**src/rtl/if_stage_pkg.sv**
```systemverilog
// Shared CPU constants: fetch window, reset/exception vectors, exception codes.
// Values must stay identical to those used by CP0 and the MEM stage.
package if_stage_pkg;

    typedef logic [4:0] exc_code_t;

    localparam logic [31:0] PC_RESET   = 32'h0000_3000;
    localparam logic [31:0] EXC_VECTOR = 32'h0000_4180;
    localparam logic [31:0] IM_BASE    = 32'h0000_3000;
    localparam logic [31:0] IM_LIMIT   = 32'h0000_6FFC;

    localparam exc_code_t EXC_INT  = 5'd0;
    localparam exc_code_t EXC_ADEL = 5'd4;

    // RUN: normal fetch. ERET_WAIT: eret seen during a stall, return still owed.
    typedef enum logic {
        RUN       = 1'b0,
        ERET_WAIT = 1'b1
    } pc_state_t;

endpackage

```
**src/rtl/if_stage_if.sv**
```systemverilog
// Fetch-stage bus: redirect/control inputs, instruction memory port and F outputs.
// master = the fetch stage, slave = the surrounding pipeline/memory.
interface if_stage_if;
    import if_stage_pkg::*;

    logic        En;
    logic        br_take;
    logic [31:0] br_target;
    logic        exc_enter;
    logic        eret;
    logic [31:0] epc;
    logic        bj_d;
    logic [31:0] imem_addr;
    logic [31:0] imem_rdata;
    logic [31:0] Instr_F;
    logic [31:0] PC_F;
    logic [31:0] PC4_F;
    logic [31:0] PC8_F;
    exc_code_t   ExcCode_F;
    logic        BJ_F;

    modport master (
        input  En, br_take, br_target, exc_enter, eret, epc, bj_d, imem_rdata,
        output imem_addr, Instr_F, PC_F, PC4_F, PC8_F, ExcCode_F, BJ_F
    );

    modport slave (
        output En, br_take, br_target, exc_enter, eret, epc, bj_d, imem_rdata,
        input  imem_addr, Instr_F, PC_F, PC4_F, PC8_F, ExcCode_F, BJ_F
    );

endinterface

```
**src/rtl/if_stage_pc_reg.sv**
```systemverilog
// PC register and next-PC priority mux; redirects visible right after the edge.
// Stall (i_en=0) holds the PC; an eret seen during a stall is remembered until release.
module if_stage_pc_reg
    import if_stage_pkg::*;
#(
    parameter logic [31:0] PC_RST  = PC_RESET,
    parameter logic [31:0] EXC_VEC = EXC_VECTOR
) (
    input  logic        clk,
    input  logic        reset,
    input  logic        i_en,
    input  logic        i_br_take,
    input  logic [31:0] i_br_target,
    input  logic        i_exc_enter,
    input  logic        i_eret,
    input  logic [31:0] i_epc,
    output logic [31:0] o_pc
);

    pc_state_t   r_state;
    pc_state_t   w_state_nxt;
    logic [31:0] r_pc;
    logic [31:0] w_pc_nxt;

    always_ff @(posedge clk) begin
        if (reset) begin
            r_pc    <= PC_RST;
            r_state <= RUN;
        end else begin
            r_pc    <= w_pc_nxt;
            r_state <= w_state_nxt;
        end
    end

    always_comb begin
        w_pc_nxt    = r_pc;
        w_state_nxt = r_state;
        if (i_exc_enter) begin
            w_pc_nxt    = EXC_VEC;
            w_state_nxt = RUN;
        end else if (i_eret || (r_state == ERET_WAIT)) begin
            // epc is sampled on the releasing cycle, not when the eret arrived
            if (i_en) begin
                w_pc_nxt    = i_epc;
                w_state_nxt = RUN;
            end else begin
                w_state_nxt = ERET_WAIT;
            end
        end else if (!i_en) begin
            w_pc_nxt = r_pc;
        end else if (i_br_take) begin
            w_pc_nxt = i_br_target;
        end else begin
            w_pc_nxt = r_pc + 32'd4;
        end
    end

    assign o_pc = r_pc;

endmodule

```
**src/rtl/if_stage.sv**
```systemverilog
// MIPS fetch stage: owns the PC, checks the fetch address, feeds the IF/ID register.
// All F outputs are combinational from the PC; stalls follow En shared with IF/ID.
module if_stage #(
    parameter logic [31:0] PC_RESET   = if_stage_pkg::PC_RESET,
    parameter logic [31:0] EXC_VECTOR = if_stage_pkg::EXC_VECTOR,
    parameter logic [31:0] IM_BASE    = if_stage_pkg::IM_BASE,
    parameter logic [31:0] IM_LIMIT   = if_stage_pkg::IM_LIMIT,
    parameter logic [4:0]  EXC_ADEL   = if_stage_pkg::EXC_ADEL
) (
    input  logic       clk,
    input  logic       reset,
    if_stage_if.master bus
);

    logic [31:0] w_pc;
    logic        w_adel;

    if_stage_pc_reg #(
        .PC_RST  (PC_RESET),
        .EXC_VEC (EXC_VECTOR)
    ) u_pc_reg (
        .clk         (clk),
        .reset       (reset),
        .i_en        (bus.En),
        .i_br_take   (bus.br_take),
        .i_br_target (bus.br_target),
        .i_exc_enter (bus.exc_enter),
        .i_eret      (bus.eret),
        .i_epc       (bus.epc),
        .o_pc        (w_pc)
    );

    // Bad PCs are still presented so CP0 can capture them as EPC.
    assign w_adel = (w_pc[1:0] != 2'b00) || (w_pc < IM_BASE) || (w_pc > IM_LIMIT);

    assign bus.imem_addr = w_pc;
    assign bus.PC_F      = w_pc;
    assign bus.PC4_F     = w_pc + 32'd4;
    assign bus.PC8_F     = w_pc + 32'd8;
    assign bus.ExcCode_F = w_adel ? EXC_ADEL : 5'd0;
    assign bus.Instr_F   = w_adel ? 32'd0 : bus.imem_rdata;
    assign bus.BJ_F      = bus.bj_d;

endmodule

```
**src/flat_wrapper.sv**
```systemverilog
// flat-port wrapper written by rule: the top's interface ports become plain ports
module if_stage_flat 
#(
    parameter logic [31:0] PC_RESET   = if_stage_pkg::PC_RESET,
    parameter logic [31:0] EXC_VECTOR = if_stage_pkg::EXC_VECTOR,
    parameter logic [31:0] IM_BASE    = if_stage_pkg::IM_BASE,
    parameter logic [31:0] IM_LIMIT   = if_stage_pkg::IM_LIMIT,
    parameter logic [4:0]  EXC_ADEL   = if_stage_pkg::EXC_ADEL
)
  (clk, reset, bus_En, bus_br_take, bus_br_target, bus_exc_enter, bus_eret, bus_epc, bus_bj_d, bus_imem_rdata, bus_imem_addr, bus_Instr_F, bus_PC_F, bus_PC4_F, bus_PC8_F, bus_ExcCode_F, bus_BJ_F);
  if_stage_if bus_i ();
  input  logic clk;
  input  logic reset;
  input wire logic [$bits(bus_i.En)-1:0] bus_En;
  input wire logic [$bits(bus_i.br_take)-1:0] bus_br_take;
  input wire logic [$bits(bus_i.br_target)-1:0] bus_br_target;
  input wire logic [$bits(bus_i.exc_enter)-1:0] bus_exc_enter;
  input wire logic [$bits(bus_i.eret)-1:0] bus_eret;
  input wire logic [$bits(bus_i.epc)-1:0] bus_epc;
  input wire logic [$bits(bus_i.bj_d)-1:0] bus_bj_d;
  input wire logic [$bits(bus_i.imem_rdata)-1:0] bus_imem_rdata;
  output wire logic [$bits(bus_i.imem_addr)-1:0] bus_imem_addr;
  output wire logic [$bits(bus_i.Instr_F)-1:0] bus_Instr_F;
  output wire logic [$bits(bus_i.PC_F)-1:0] bus_PC_F;
  output wire logic [$bits(bus_i.PC4_F)-1:0] bus_PC4_F;
  output wire logic [$bits(bus_i.PC8_F)-1:0] bus_PC8_F;
  output wire logic [$bits(bus_i.ExcCode_F)-1:0] bus_ExcCode_F;
  output wire logic [$bits(bus_i.BJ_F)-1:0] bus_BJ_F;
  assign bus_i.En = bus_En;
  assign bus_i.br_take = bus_br_take;
  assign bus_i.br_target = bus_br_target;
  assign bus_i.exc_enter = bus_exc_enter;
  assign bus_i.eret = bus_eret;
  assign bus_i.epc = bus_epc;
  assign bus_i.bj_d = bus_bj_d;
  assign bus_i.imem_rdata = bus_imem_rdata;
  assign bus_imem_addr = bus_i.imem_addr;
  assign bus_Instr_F = bus_i.Instr_F;
  assign bus_PC_F = bus_i.PC_F;
  assign bus_PC4_F = bus_i.PC4_F;
  assign bus_PC8_F = bus_i.PC8_F;
  assign bus_ExcCode_F = bus_i.ExcCode_F;
  assign bus_BJ_F = bus_i.BJ_F;
  if_stage #(.PC_RESET(PC_RESET), .EXC_VECTOR(EXC_VECTOR), .IM_BASE(IM_BASE), .IM_LIMIT(IM_LIMIT), .EXC_ADEL(EXC_ADEL)) u_core (.clk(clk), .reset(reset), .bus(bus_i));
endmodule
```
**config.mk**
```make
export PLATFORM = ihp-sg13g2
export DESIGN_NAME = if_stage_flat
export DESIGN_NICKNAME = d
export VERILOG_FILES = /design/src/rtl/if_stage_pkg.sv /design/src/rtl/if_stage_if.sv /design/src/rtl/if_stage_pc_reg.sv /design/src/rtl/if_stage.sv /design/src/flat_wrapper.sv
export SDC_FILE = /design/constraint.sdc
export NUM_CORES = 1
export LEC_CHECK = 0
export BUFFER_PORTS_ARGS = -buffer_cell sg13g2_buf_2
export CAP_MARGIN = 20
export CORE_MARGIN = 30
export CORE_UTILIZATION = 45
export CTS_CLUSTER_DIAMETER = 80
export DETAILED_ROUTE_END_ITERATION = 10
export PLACE_DENSITY = 0.91
export SLEW_MARGIN = 30
export SYNTH_ARGS = -nofsm -noshare
export SYNTH_HDL_FRONTEND = slang
export SYNTH_SLANG_ARGS = --single-unit
```
**constraint.sdc**
```tcl
create_clock -name clk -period 1.8 [get_ports clk]
set_input_delay 0.18 -clock clk [delete_from_list [all_inputs] [get_ports clk]]
set_output_delay 0.18 -clock clk [all_outputs]
set_load 0.005 [all_outputs]
```
==> results_tabular.tex, run 1 <==
\begin{tabular}{lr}
\hline
Metric & Value \\
\hline
\multicolumn{2}{l}{\textbf{Die}} \\
\quad Area of the placeable core & 15600 sq um \\
\quad Die Y-Extent & 185 microns \\
\quad Starting density of the core & 45.2\% \\
\quad Cell Rows & 33 \\
\quad Overall die area & 34300 sq um \\
\quad Tapcells inserted & 0 \\
\quad IO Count & 269 \\
\quad Die X-Extent & 185 microns \\
\multicolumn{2}{l}{\textbf{Setup path}} \\
\quad Worst setup path class & reg2out \\
\quad Source of the worst register-to-register timing path & u\_core.u\_pc\_reg.o\_pc[15]\$\_SDFFE\_PP0P\_ \\
\quad Largest driver fanout on the critical path & 5 \\
\quad Capturing point of the worst reg2reg path & u\_core.u\_pc\_reg.o\_pc[28]\$\_SDFFE\_PP0P\_ \\
\quad Reg2Reg Setup Slack & 0.33 ns \\
\quad Endpoint type of the worst setup path & primary output \\
\quad Critical path launch point type & flip-flop \\
\quad Worst Path Required & 1.62 ns \\
\quad Critical Path AT & 1.55 ns \\
\quad Number of cells on the worst reg-to-reg path & 6 \\
\multicolumn{2}{l}{\textbf{Final layout}} \\
\quad Area Growth Syn to Fin & 37.6\% \\
\quad Antenna diode count & 0 \\
\quad Highest-count cells in the layout ignoring fill and taps & sg13g2\_buf\_2, sg13g2\_buf\_1, sg13g2\_a21oi\_1 \\
\quad Filler instances & 860 \\
\quad Fin nets & 980 \\
\quad Most common library cell in the layout ignoring fill and taps & sg13g2\_buf\_2 \\
\quad Proportion of layout cells with a drive suffix above 1 & 34.7\% \\
\quad Post-route standard cell area excluding fillers & 9690 sq um \\
\multicolumn{2}{l}{\textbf{Timing}} \\
\quad Share of the clock period used by the worst path & between 90\% and 100\% \\
\quad Max-fanout violation count & 0 \\
\quad Actual slew at the worst max-slew pin & around 0.40 ns \\
\quad Clock skew & 0.00407 ns \\
\quad Peak clock frequency supported by timing & 579 MHz \\
\quad Worst slew margin relative to its limit & 83.9\% \\
\quad Final Hold Viols & 0 \\
\quad Max-slew violation count & 0 \\
\quad Count of endpoints failing setup in the final report & 0 \\
\quad Final critical-path required period & 1.73 ns \\
\multicolumn{2}{l}{\textbf{Clock network}} \\
\quad Buffer depth of the longest clock path & 2 \\
\quad Clock latency reported for the late side of the worst-skew pair & roughly 0.23 ns \\
\quad Htree depth & 3 \\
\quad Clock-pin transition on the worst setup and hold timing paths & about 0.040 ns \\
\quad TritonCTS clock tree & built \\
\quad Quantity of hold-fixing buffers added after cts & 0 \\
\quad CTS buffer count & 9 \\
\quad Number of sinks driven by the clock tree & 33 \\
\quad Root buffer selected by CTS & sg13g2\_buf\_4 \\
\multicolumn{2}{l}{\textbf{Pwr}} \\
\quad Overall power & a little over 2 mW \\
\quad Pwr dens & approximately 210 nW/um\^{}2 \\
\quad Net switching fraction of the power & 26.2\% \\
\quad Static power due to leakage & 423 nW \\
\quad Logic pwr share & between 20 and 30\% \\
\quad Psw & approximately 0.53 mW \\
\quad Portion of total power attributed to the clock network & between 10\% and 20\% \\
\quad Register share of total power & about 52\% \\
\quad Worst supply voltage drop on vdd & 0.00355 V \\
\quad Cell Int Power & $\sim$1.5 mW \\
\multicolumn{2}{l}{\textbf{Route}} \\
\quad Metal3 layer wire length in the routed design & 11400 microns \\
\quad Total wire length after detailed routing & between 20000 and 30000 microns \\
\quad Antenna-violating nets left & 0 \\
\quad Router iterations before antenna repair & 5 \\
\quad Detailed-route vias per instance & 5.88 \\
\quad Metal2 routed wirelength after detailed routing & $\sim$15000 microns \\
\quad Wire length per cell after detailed routing & 31.8 microns \\
\quad Vias & 5185 \\
\quad First-iteration detailed-routing DRC count & 496 \\
\quad DR DRC count & 0 \\
\quad Routed length on Metal4 & 1440 microns \\
\multicolumn{2}{l}{\textbf{Min path}} \\
\quad Worst min path class & in2reg \\
\quad WHS Path Cells & 3 \\
\quad Worst hold start & bus\_br\_target[10] \\
\quad Worst hold path endpoint & u\_core.u\_pc\_reg.o\_pc[10]\$\_SDFFE\_PP0P\_ \\
\multicolumn{2}{l}{\textbf{Outcome}} \\
\quad Result of the run & finished, final reports clean \\
\multicolumn{2}{l}{\textbf{Placement}} \\
\quad Last weighted congestion value of the routability-driven placer & 0.606 \\
\quad Post-detail-place hpwl & 24100 microns \\
\quad Buffers on Ports & 262 \\
\quad Placed cell area & roughly 9300 sq um \\
\multicolumn{2}{l}{\textbf{Run}} \\
\quad Max-capacitance violation count & 0 \\
\multicolumn{2}{l}{\textbf{GRT}} \\
\quad Global-route wire length before repair & $\sim$39000 microns \\
\quad Initial antenna violation count & 0 \\
\quad Overflow left after global routing & 0 \\
\quad Pin count of the biggest net entering global routing & 9 \\
\quad Via count of the first global-routing pass & 4950 \\
\quad GRT Util Overall & 10.4\% \\
\multicolumn{2}{l}{\textbf{Yosys}} \\
\quad Post-synthesis cell type count & 33 \\
\quad Predominant post-synthesis flop cell & sg13g2\_dfrbpq\_1 \\
\quad Number of storage elements in the synthesis netlist & 33 \\
\quad Gate count of the mapped netlist & just under 600 \\
\quad Register area share after synthesis & 23.0\% \\
\quad Number of warnings reported in the yosys synthesis log & 1 \\
\quad Avg Cell Area, Syn & 12.0 sq um \\
\quad Cell Area, Synth & between 7000 and 8000 sq um \\
\hline
\end{tabular}
[Yosys cell counts, types with 4 or more instances]
cell              n  area share, %
sg13g2_a21oi_1   45            5.8
sg13g2_nor4_1    17            2.6
sg13g2_a221oi_1  10            2.1
sg13g2_nor2b_1    5           0.64
sg13g2_nand4_1   23            3.6
sg13g2_nand3_1   37            4.8
sg13g2_or4_1      4           0.82
sg13g2_or2_1      5           0.64
sg13g2_mux2_1     7            1.8
sg13g2_inv_1     20            1.5
sg13g2_a22oi_1    4           0.62
sg13g2_dfrbpq_1  33             23
sg13g2_buf_8      7            2.3
sg13g2_xnor2_1   44            9.1
sg13g2_buf_1     92            9.5
sg13g2_nand2b_1   7           0.90
sg13g2_nor3_1    15            1.9
sg13g2_nand3b_1   4           0.72
sg13g2_nor2_1    33            3.4
sg13g2_xor2_1    12            2.5
sg13g2_and3_1    11            2.0
sg13g2_nand2_1   38            3.9
sg13g2_a21o_1     5           0.90
sg13g2_buf_2     10            1.3
sg13g2_o21ai_1   41            5.3
sg13g2_and4_1     7            1.4
sg13g2_and2_1    38            4.9
[sequential cells by signal (all words and copies together) (netlist names)]
register                 cells
u_core.u_pc_reg.o_pc        32
u_core.u_pc_reg.r_state      1
[area by class of cell]
type	count	area [sq um]	area share (%)
clock inverters	7	38.1	0.393
repair buffers	358	3120	32.2
clock buffers	9	131	1.35
tie cells	37	269	2.77
multi-input cells	418	4400	45.4
inverters	20	109	1.12
flip-flops and latches	33	1630	16.8
[cell families after synthesis]
group | after synthesis | share of synthesized area (%)
xor+xnor | 56 | 11.5
flops | 33 | 23.0
compound gates | 105 | 14.7
other cells | 2 | 0.206
buf+inv | 132 | 15.3
mux | 7 | 1.80
simple gates | 250 | 33.6
[worst max-delay path, cell delays in order, from the launching register on]
cell             delay [ns]
sg13g2_dfrbpq_1        0.24
sg13g2_nand4_1         0.24
sg13g2_buf_1           0.17
sg13g2_nor3_2          0.16
sg13g2_nand4_1         0.26
sg13g2_xnor2_1         0.15
sg13g2_buf_2           0.09
[power by group through the flow]
stage	Combinational, mW	Sequential [mW]	Clock (mW)
floorplan	0.289	1.05	0
global placement	0.548	1.06	0
detailed placement	0.555	1.06	0
CTS	0.558	1.05	0.396
global route	0.627	1.06	0.430
finish	0.577	1.05	0.392
[layer usage]
| layer | share of wire [%] | global-route usage [%] | vias to the layer above |
|---|---|---|---|
| Metal4 | 5.1 | 0.195 | 13 |
| Metal2 | 54 | 27.3 | 2349 |
| Metal3 | 41 | 15.4 | 287 |
| Metal1 | - | - | 2536 |
| Metal5 | 0.26 | 0 | - |
[stage by stage]
stage | hold slack, ns | setup TNS (ns) | setup slack [ns] | util [%] | cells
3_3_place_gp | 0.360 | 0 | 0.232 | 59.8 | 853
6_report | 0.160 | 0 | 0.0724 | 62.3 | 882
5_1_grt | 0.130 | -0.0190 | -0.0111 | 62.3 | 882
4_1_cts | 0.147 | 0 | 0.00442 | 61.3 | 871
2_1_floorplan | 0.317 | 0 | 0.332 | - | 620
3_5_place_dp | 0.360 | 0 | 0.151 | 59.8 | 853
[repair_timing]
item / 4_1_cts / 5_1_grt
resized for setup: 7 / 19
endpoints found under the hold margin: 0 / 0
setup endpoints to repair: 29 / 56
setup buffers: 2 / 11
pin swaps: 5 / 5
[worst max path at each step]
stage	from	to	slack [ns]	depth (start not counted)
2_1_floorplan	u_core.u_pc_reg.o_pc[6]$_SDFFE_PP0P_	u_core.u_pc_reg.o_pc[21]$_SDFFE_PP0P_	0.33	7
3_5_place_dp	u_core.u_pc_reg.o_pc[6]$_SDFFE_PP0P_	bus_PC4_F[26]	0.15	6
3_3_place_gp	u_core.u_pc_reg.o_pc[6]$_SDFFE_PP0P_	bus_PC8_F[28]	0.23	6
5_1_grt	u_core.u_pc_reg.o_pc[10]$_SDFFE_PP0P_	bus_PC8_F[25]	-0.01	8
6_report	u_core.u_pc_reg.o_pc[15]$_SDFFE_PP0P_	bus_PC4_F[24]	0.07	6
4_1_cts	u_core.u_pc_reg.o_pc[15]$_SDFFE_PP0P_	bus_PC4_F[28]	0.004	6
(Power assumes the default switching activity.)
==> run 2: changes to the inputs <==
CORE_MARGIN = default   (was 30)
CORE_UTILIZATION = 32   (was 45)
PLACE_DENSITY = 0.71   (was 0.91)
==> run 2 against run 1 <==
Compared with the run above: combinational power is 4.0% lower; core utilization down 16 points; wire length fell by 7.6%; die area fell by 1.9%; sequential power hardly changed; maximum frequency decreased by 0.12%; critical endpoint is now bus_PC8_F[28]; largest cell class unchanged; highest routed layer unchanged.
==> results_tabular.tex, run 2 (synthesized netlist as in run 1, its figures left out) <==
\begin{tabular}{lr}
\hline
Metric & Value \\
\hline
\multicolumn{2}{l}{\textbf{Outcome}} \\
\quad Result of the run & finished, final reports clean \\
\multicolumn{2}{l}{\textbf{Pwr}} \\
\quad Overall power & 2.22 mW \\
\quad Pwr dens & 228 nW/um\^{}2 \\
\quad Logic pwr share & 25.0\% \\
\quad Psw & around 0.55 mW \\
\quad Register share of total power & around 48\% \\
\quad Worst supply voltage drop on vdd & 0.00695 V \\
\quad Portion of total power attributed to the clock network & 27.5\% \\
\quad Static power due to leakage & 756 nW \\
\quad Cell Int Power & 1.67 mW \\
\quad Net switching fraction of the power & between 20\% and 30\% \\
\multicolumn{2}{l}{\textbf{Min path}} \\
\quad Worst min path class & in2reg \\
\quad WHS Path Cells & 3 \\
\multicolumn{2}{l}{\textbf{Die}} \\
\quad IO Count & around 270 \\
\quad Starting density of the core & 33.2\% \\
\quad Area of the placeable core & 21200 sq um \\
\quad Die X-Extent & 183 microns \\
\quad Tapcells inserted & 0 \\
\quad Overall die area & around 34000 sq um \\
\quad Cell Rows & 38 \\
\quad Die Y-Extent & about 180 microns \\
\multicolumn{2}{l}{\textbf{Clock network}} \\
\quad Clock-pin transition on the worst setup and hold timing paths & 0.03 ns \\
\quad Buffer depth of the longest clock path & 2 \\
\quad Clock latency reported for the late side of the worst-skew pair & 0.17 ns \\
\quad TritonCTS clock tree & built \\
\quad Root buffer selected by CTS & sg13g2\_buf\_8 \\
\quad Number of sinks driven by the clock tree & 33 \\
\quad CTS buffer count & 9 \\
\quad Htree depth & 3 \\
\multicolumn{2}{l}{\textbf{Setup path}} \\
\quad Critical Path AT & 1.55 ns \\
\quad Worst Path Required & 1.62 ns \\
\quad Endpoint type of the worst setup path & primary output \\
\quad Number of cells on the worst reg-to-reg path & 7 \\
\quad Largest driver fanout on the critical path & 8 \\
\quad Worst setup path class & reg2out \\
\quad Critical path launch point type & flip-flop \\
\multicolumn{2}{l}{\textbf{Placement}} \\
\quad Setup Slack @ Placement & 0.171 ns \\
\quad Buffers on Ports & 262 \\
\quad Last weighted congestion value of the routability-driven placer & 0.536 \\
\quad Post-detail-place hpwl & 22000 microns \\
\multicolumn{2}{l}{\textbf{Route}} \\
\quad Router iterations before antenna repair & 5 \\
\quad Vias & 5075 \\
\quad Wire length per cell after detailed routing & 29.3 microns \\
\quad Total wire length after detailed routing & 25900 microns \\
\quad Detailed-route vias per instance & 5.74 \\
\quad DR DRC count & 0 \\
\quad First-iteration detailed-routing DRC count & $\sim$400 \\
\quad Antenna-violating nets left & 0 \\
\multicolumn{2}{l}{\textbf{GRT}} \\
\quad GRT Util Overall & 9.71\% \\
\quad Initial antenna violation count & 0 \\
\quad Via count of the first global-routing pass & a little under 5000 \\
\quad Overflow left after global routing & 0 \\
\quad Global-route wire length before repair & between 30000 and 40000 microns \\
\quad Pin count of the biggest net entering global routing & 9 \\
\multicolumn{2}{l}{\textbf{Timing}} \\
\quad Worst slew margin relative to its limit & approximately 86\% \\
\quad Max-fanout violation count & 0 \\
\quad Share of the clock period used by the worst path & a little under 100\% \\
\quad Max-slew violation count & 0 \\
\quad PnR worst setup slack & 0.0703 ns \\
\quad Actual slew at the worst max-slew pin & approximately 0.36 ns \\
\quad Final setup TNS & 0 ns \\
\quad Peak clock frequency supported by timing & 578 MHz \\
\quad Count of endpoints failing setup in the final report & 0 \\
\quad Final Hold Slack & between 0.2 and 0.25 ns \\
\quad Final critical-path required period & 1.73 ns \\
\quad Final Hold Viols & 0 \\
\quad Clock skew & around 0.0024 ns \\
\multicolumn{2}{l}{\textbf{Final layout}} \\
\quad Fin nets & 982 \\
\quad Antenna diode count & 0 \\
\quad Max reg flops & 32 \\
\quad Most common library cell in the layout ignoring fill and taps & sg13g2\_buf\_2 \\
\quad Proportion of layout cells with a drive suffix above 1 & 33.3\% \\
\quad Highest-count cells in the layout ignoring fill and taps & sg13g2\_buf\_2, sg13g2\_buf\_1, sg13g2\_a21oi\_1 \\
\quad Area Growth Syn to Fin & 38.4\% \\
\multicolumn{2}{l}{\textbf{Run}} \\
\quad Max-capacitance violation count & 0 \\
\hline
\end{tabular}
run 2: cell count changes in the layout (fill, tap and decap cells not counted), moves of 3 or more:
cell,before,now
sg13g2_dfrbpq_2,5,0
sg13g2_buf_1,80,86
sg13g2_dfrbpq_1,28,33
sg13g2_buf_4,13,3
sg13g2_buf_2,274,271
sg13g2_buf_8,0,9
run 2: final timing paths:
check	from	to	slack [ns]
setup / recovery	u_core.u_pc_reg.o_pc[6]$_SDFFE_PP0P_	bus_PC8_F[28]	0.07
setup reg to reg	u_core.u_pc_reg.o_pc[6]$_SDFFE_PP0P_	u_core.u_pc_reg.o_pc[25]$_SDFFE_PP0P_	0.28
hold / removal	bus_epc[5]	u_core.u_pc_reg.o_pc[5]$_SDFFE_PP0P_	0.22
hold reg to reg	u_core.u_pc_reg.o_pc[19]$_SDFFE_PP0P_	u_core.u_pc_reg.o_pc[19]$_SDFFE_PP0P_	0.42
run 2: layer usage:
| metal | vias up | share of wire, % | GRT usage, % | wire, microns |
|---|---|---|---|---|
| Metal2 | 2335 | 52 | 24.8 | 13500 |
| Metal1 | 2536 | - | - | - |
| Metal4 | 2 | 5.1 | 0.147 | 1320 |
| Metal5 | - | 0.015 | 0 | 4 |
| Metal3 | 202 | 43 | 15.0 | 11100 |
run 2: worst max-delay path, stage by stage (launching register included):
cell	delay (ns)
sg13g2_dfrbpq_1	0.27
sg13g2_and4_2	0.28
sg13g2_nand4_1	0.12
sg13g2_buf_2	0.13
sg13g2_nor3_1	0.16
sg13g2_and4_1	0.21
sg13g2_xnor2_1	0.10
sg13g2_buf_2	0.10
run 2: repair_timing:
action	4_1_cts	5_1_grt
resized for setup	2	10
hold endpoints to repair	0	0
setup endpoints to repair	2	40
hold buffers	0	0
setup buffers	0	13
pin swaps	0	9
run 2: area by class of cell:
cell class | count | area [sq um]
tie | 37 | 269
clock buffer | 9 | 212
inverter | 20 | 109
clock inverter | 7 | 38.1
fill | 1408 | 11500
sequential | 33 | 1620
multi-input combinational | 418 | 4380
timing repair buffer | 360 | 3130
run 2: power groups by stage:
stage	Sequential, mW	Combinational, mW	Clock (mW)
finish	1.06	0.554	0.610
global route	1.06	0.607	0.650
CTS	1.06	0.549	0.619
detailed placement	1.06	0.547	0
global placement	1.06	0.545	0
floorplan	1.05	0.289	0
run 2: through the flow:
| step | util (%) | cell area [sq um] | instances |
|---|---|---|---|
| after floorplan | - | 7300 | 620 |
| after global placement | 43.9 | 9330 | 855 |
| after detailed placement | 43.9 | 9330 | 855 |
| after CTS | 45.2 | 9600 | 871 |
| after global routing | 45.9 | 9750 | 884 |
| final | 45.9 | 9750 | 884 |
==> run 3: changes to the inputs <==
ABC_AREA = 1   (was default)
PLACE_DENSITY = 0.72   (was 0.71)
==> run 3 against run 2 <==
Compared with the run above: first-iteration DRC count down 44%; clock skew up 0.00080 ns; synthesized cell count increased by 0.85%; wire length shrank 11%; global-route usage barely moved; register-to-register slack better by 0.07 ns; sequential cell count did not move; maximum frequency rose by 6.0%; critical path depth rose by 2; largest cell class unchanged; highest routed layer unchanged.
==> results_tabular.tex, run 3 <==
\begin{tabular}{lr}
\hline
Metric & Value \\
\hline
\multicolumn{2}{l}{\textbf{Outcome}} \\
\quad Result of the run & finished, final reports clean \\
\multicolumn{2}{l}{\textbf{Setup path}} \\
\quad Dominant cell type by count on the critical path & sg13g2\_nor2\_2 \\
\quad Cell-by-cell trace of the critical path & nand2\_2, nor2\_2, nand2\_2, nor2\_2, nand3\_1, nor2\_2, nand3\_1, nand2\_1, buf\_2 \\
\quad Worst Path Required & $\sim$1.6 ns \\
\quad Highest-delay cell along the critical path & sg13g2\_dfrbpq\_2 \\
\quad Endpoint type of the worst setup path & primary output \\
\quad Worst setup path class & reg2out \\
\quad Crit path buf inv count & 1 \\
\quad Critical Path AT & 1.45 ns \\
\quad Critical path launch point type & flip-flop \\
\quad Max incr delay on CP & 0.24 ns \\
\quad Largest driver fanout on the critical path & 8 \\
\quad Category of cells accounting for the largest share of critical-path delay & simple AND/OR/NAND/NOR gates \\
\multicolumn{2}{l}{\textbf{Die}} \\
\quad Area of the placeable core & 19700 sq um \\
\quad Overall die area & between 30000 and 40000 sq um \\
\quad Starting density of the core & 32.5\% \\
\quad Cell Rows & 37 \\
\quad IO Count & around 270 \\
\quad Die X-Extent & roughly 180 microns \\
\quad Tapcells inserted & 0 \\
\quad Die Y-Extent & 176 microns \\
\multicolumn{2}{l}{\textbf{Yosys}} \\
\quad Proportion of netlist area held by the largest area contributor & 25.3\% \\
\quad Number of storage elements in the synthesis netlist & 33 \\
\quad Predominant post-synthesis flop cell & sg13g2\_dfrbpq\_1 \\
\quad Cell with the most instances after synthesis & sg13g2\_nand2\_1 \\
\quad Number of warnings reported in the yosys synthesis log & 1 \\
\quad Commonest cells in the synthesized netlist & sg13g2\_nand2\_1, sg13g2\_a21oi\_1, sg13g2\_buf\_1 \\
\quad Avg Cell Area, Syn & 10.8 sq um \\
\quad Synth area leaders & sg13g2\_dfrbpq\_1, sg13g2\_a21oi\_1, sg13g2\_nand2\_1 \\
\quad Register area share after synthesis & 25.3\% \\
\quad Cell taking the most area after synthesis & sg13g2\_dfrbpq\_1 \\
\quad Cell Area, Synth & 6390 sq um \\
\quad Post-synthesis cell type count & 30 \\
\quad Gate count of the mapped netlist & 590 \\
\multicolumn{2}{l}{\textbf{Pwr}} \\
\quad Static power due to leakage & 703 nW \\
\quad Portion of total power attributed to the clock network & 28.6\% \\
\quad Logic pwr share & 22.6\% \\
\quad Cell Int Power & about 1.6 mW \\
\quad Worst supply voltage drop on vdd & 0.0184 V \\
\quad Psw & 0.543 mW \\
\quad Register share of total power & 48.8\% \\
\quad Net switching fraction of the power & 24.8\% \\
\quad Pwr dens & between 200 and 250 nW/um\^{}2 \\
\multicolumn{2}{l}{\textbf{Placement}} \\
\quad Setup Slack @ Placement & 0.182 ns \\
\quad Post-detail-place hpwl & 19800 microns \\
\quad Buffers on Ports & 262 \\
\quad Number of placed instances with taps included & 851 \\
\quad Last weighted congestion value of the routability-driven placer & around 0.56 \\
\multicolumn{2}{l}{\textbf{Final layout}} \\
\quad Proportion of layout cells with a drive suffix above 1 & about a third \\
\quad Fin nets & 967 \\
\quad Max reg flops & 32 \\
\quad Area Growth Syn to Fin & 41.1\% \\
\quad Most common library cell in the layout ignoring fill and taps & sg13g2\_buf\_2 \\
\quad Highest-count cells in the layout ignoring fill and taps & sg13g2\_buf\_2, sg13g2\_nand2\_1, sg13g2\_a21oi\_1 \\
\quad Post-Layout Cell Count & $\sim$870 \\
\quad Antenna diode count & 0 \\
\multicolumn{2}{l}{\textbf{Route}} \\
\quad Wire length per cell after detailed routing & 26.5 microns \\
\quad First-iteration detailed-routing DRC count & 224 \\
\quad Router iterations before antenna repair & 4 \\
\quad Detailed-route vias per instance & 5.17 \\
\quad Total wire length after detailed routing & between 20000 and 25000 microns \\
\quad Antenna-violating nets left & 0 \\
\quad Vias & 4494 \\
\quad DR DRC count & 0 \\
\multicolumn{2}{l}{\textbf{GRT}} \\
\quad GRT Util Overall & 9.74\% \\
\quad Via count of the first global-routing pass & 4588 \\
\quad Global-route wire length before repair & 33300 microns \\
\quad Pin count of the biggest net entering global routing & 9 \\
\quad Initial antenna violation count & 0 \\
\quad Overflow left after global routing & 0 \\
\multicolumn{2}{l}{\textbf{Min path}} \\
\quad Worst min path class & in2reg \\
\multicolumn{2}{l}{\textbf{Clock network}} \\
\quad Number of sinks driven by the clock tree & 33 \\
\quad Clock latency reported for the late side of the worst-skew pair & roughly 0.17 ns \\
\quad Root buffer selected by CTS & sg13g2\_buf\_8 \\
\quad TritonCTS clock tree & built \\
\quad Quantity of hold-fixing buffers added after cts & 0 \\
\quad Buffer depth of the longest clock path & 2 \\
\quad CTS buffer count & 9 \\
\quad Htree depth & 3 \\
\quad Clock-pin transition on the worst setup and hold timing paths & around 0.03 ns \\
\multicolumn{2}{l}{\textbf{Timing}} \\
\quad Max-slew violation count & 0 \\
\quad Final critical-path required period & 1.63 ns \\
\quad PnR worst setup slack & 0.168 ns \\
\quad Peak clock frequency supported by timing & approximately 610 MHz \\
\quad Actual slew at the worst max-slew pin & 0.354 ns \\
\quad Final Hold Viols & 0 \\
\quad Share of the clock period used by the worst path & 90.6\% \\
\quad Max-fanout violation count & 0 \\
\quad Count of endpoints failing setup in the final report & 0 \\
\quad Worst slew margin relative to its limit & 85.9\% \\
\quad Clock skew & 0.00322 ns \\
\quad Final setup TNS & 0 ns \\
\multicolumn{2}{l}{\textbf{Run}} \\
\quad Max-capacitance violation count & 0 \\
\hline
\end{tabular}
-- run 3: path summary, 6_finish.rpt --
kind | start | endpoint | slack (ns) | depth (start not counted)
max reg2reg | u_core.u_pc_reg.o_pc[17]$_SDFFE_PP0P_ | u_core.u_pc_reg.o_pc[26]$_SDFFE_PP0P_ | 0.35 | 12
min | reset | u_core.u_pc_reg.o_pc[13]$_SDFFE_PP1P_ | 0.21 | 3
max | u_core.u_pc_reg.o_pc[3]$_SDFFE_PP0P_ | bus_PC4_F[25] | 0.17 | 9
min reg2reg | u_core.u_pc_reg.o_pc[0]$_SDFFE_PP0P_ | u_core.u_pc_reg.o_pc[0]$_SDFFE_PP0P_ | 0.35 | 2
-- run 3: stage by stage --
stage | cell area, sq um | hold slack [ns] | utilization (%) | total power, mW
6_report | 9020 | 0.210 | 45.9 | 2.19
5_1_grt | 9020 | 0.203 | 45.9 | 2.29
4_1_cts | 8980 | 0.199 | 45.7 | 2.20
3_5_place_dp | 8720 | 0.353 | 44.4 | 1.57
3_3_place_gp | 8720 | 0.351 | 44.4 | 1.57
2_1_floorplan | 6640 | 0.287 | - | 1.31
-- run 3: logic make-up after synthesis --
kind of cell / Yosys count / share of synthesized area [%]
other: 2 / 0.227
flip-flops: 33 / 25.3
AO/OA/AOI/OAI: 137 / 20.4
AND/OR/NAND/NOR: 242 / 31.9
XOR/XNOR: 31 / 7.04
buffers and inverters: 145 / 15.2
-- run 3: per-layer routing --
metal | vias to the layer above | routed length (microns) | part of all wire, % | GRT usage (%)
Metal5 | - | 19 | 0.083 | 0
Metal4 | 2 | 770 | 3.3 | 0
Metal3 | 105 | 11100 | 48 | 16.3
Metal2 | 1983 | 11100 | 48 | 23.3
Metal1 | 2404 | - | - | -
-- run 3: what timing repair did --
| item | CTS | global route |
|---|---|---|
| setup buffers | 0 | 2 |
| resized for setup | 1 | 5 |
| pin swaps | 0 | 4 |
| setup endpoints to repair | 1 | 9 |
-- run 3: cell type report --
type	instances	area, sq um
sequential	33	1620
fill	1304	10700
tie	37	269
multi-input combinational	410	3810
clock buffer	9	212
timing repair buffer	305	2700
inverter	68	370
clock inverter	7	38.1
-- run 3: power groups by stage --
stage	sequential, mW	clock [mW]	combinational [mW]
after floorplan	1.06	0	0.246
after global placement	1.08	0	0.492
after detailed placement	1.08	0	0.494
after CTS	1.07	0.636	0.496
after global routing	1.08	0.670	0.548
final	1.07	0.626	0.495
-- run 3: worst reg2reg max path, stage delays in order (launching register included) --
cell	delay (ns)
sg13g2_dfrbpq_1	0.26
sg13g2_buf_1	0.15
sg13g2_nand3_1	0.16
sg13g2_nor2_1	0.11
sg13g2_nand2_2	0.08
sg13g2_nor2_1	0.10
sg13g2_nand2_1	0.06
sg13g2_nand2_1	0.04
sg13g2_nand2_1	0.09
sg13g2_nand2_1	0.06
sg13g2_nand3_1	0.09
sg13g2_nand2_1	0.05
sg13g2_a21oi_1	0.06
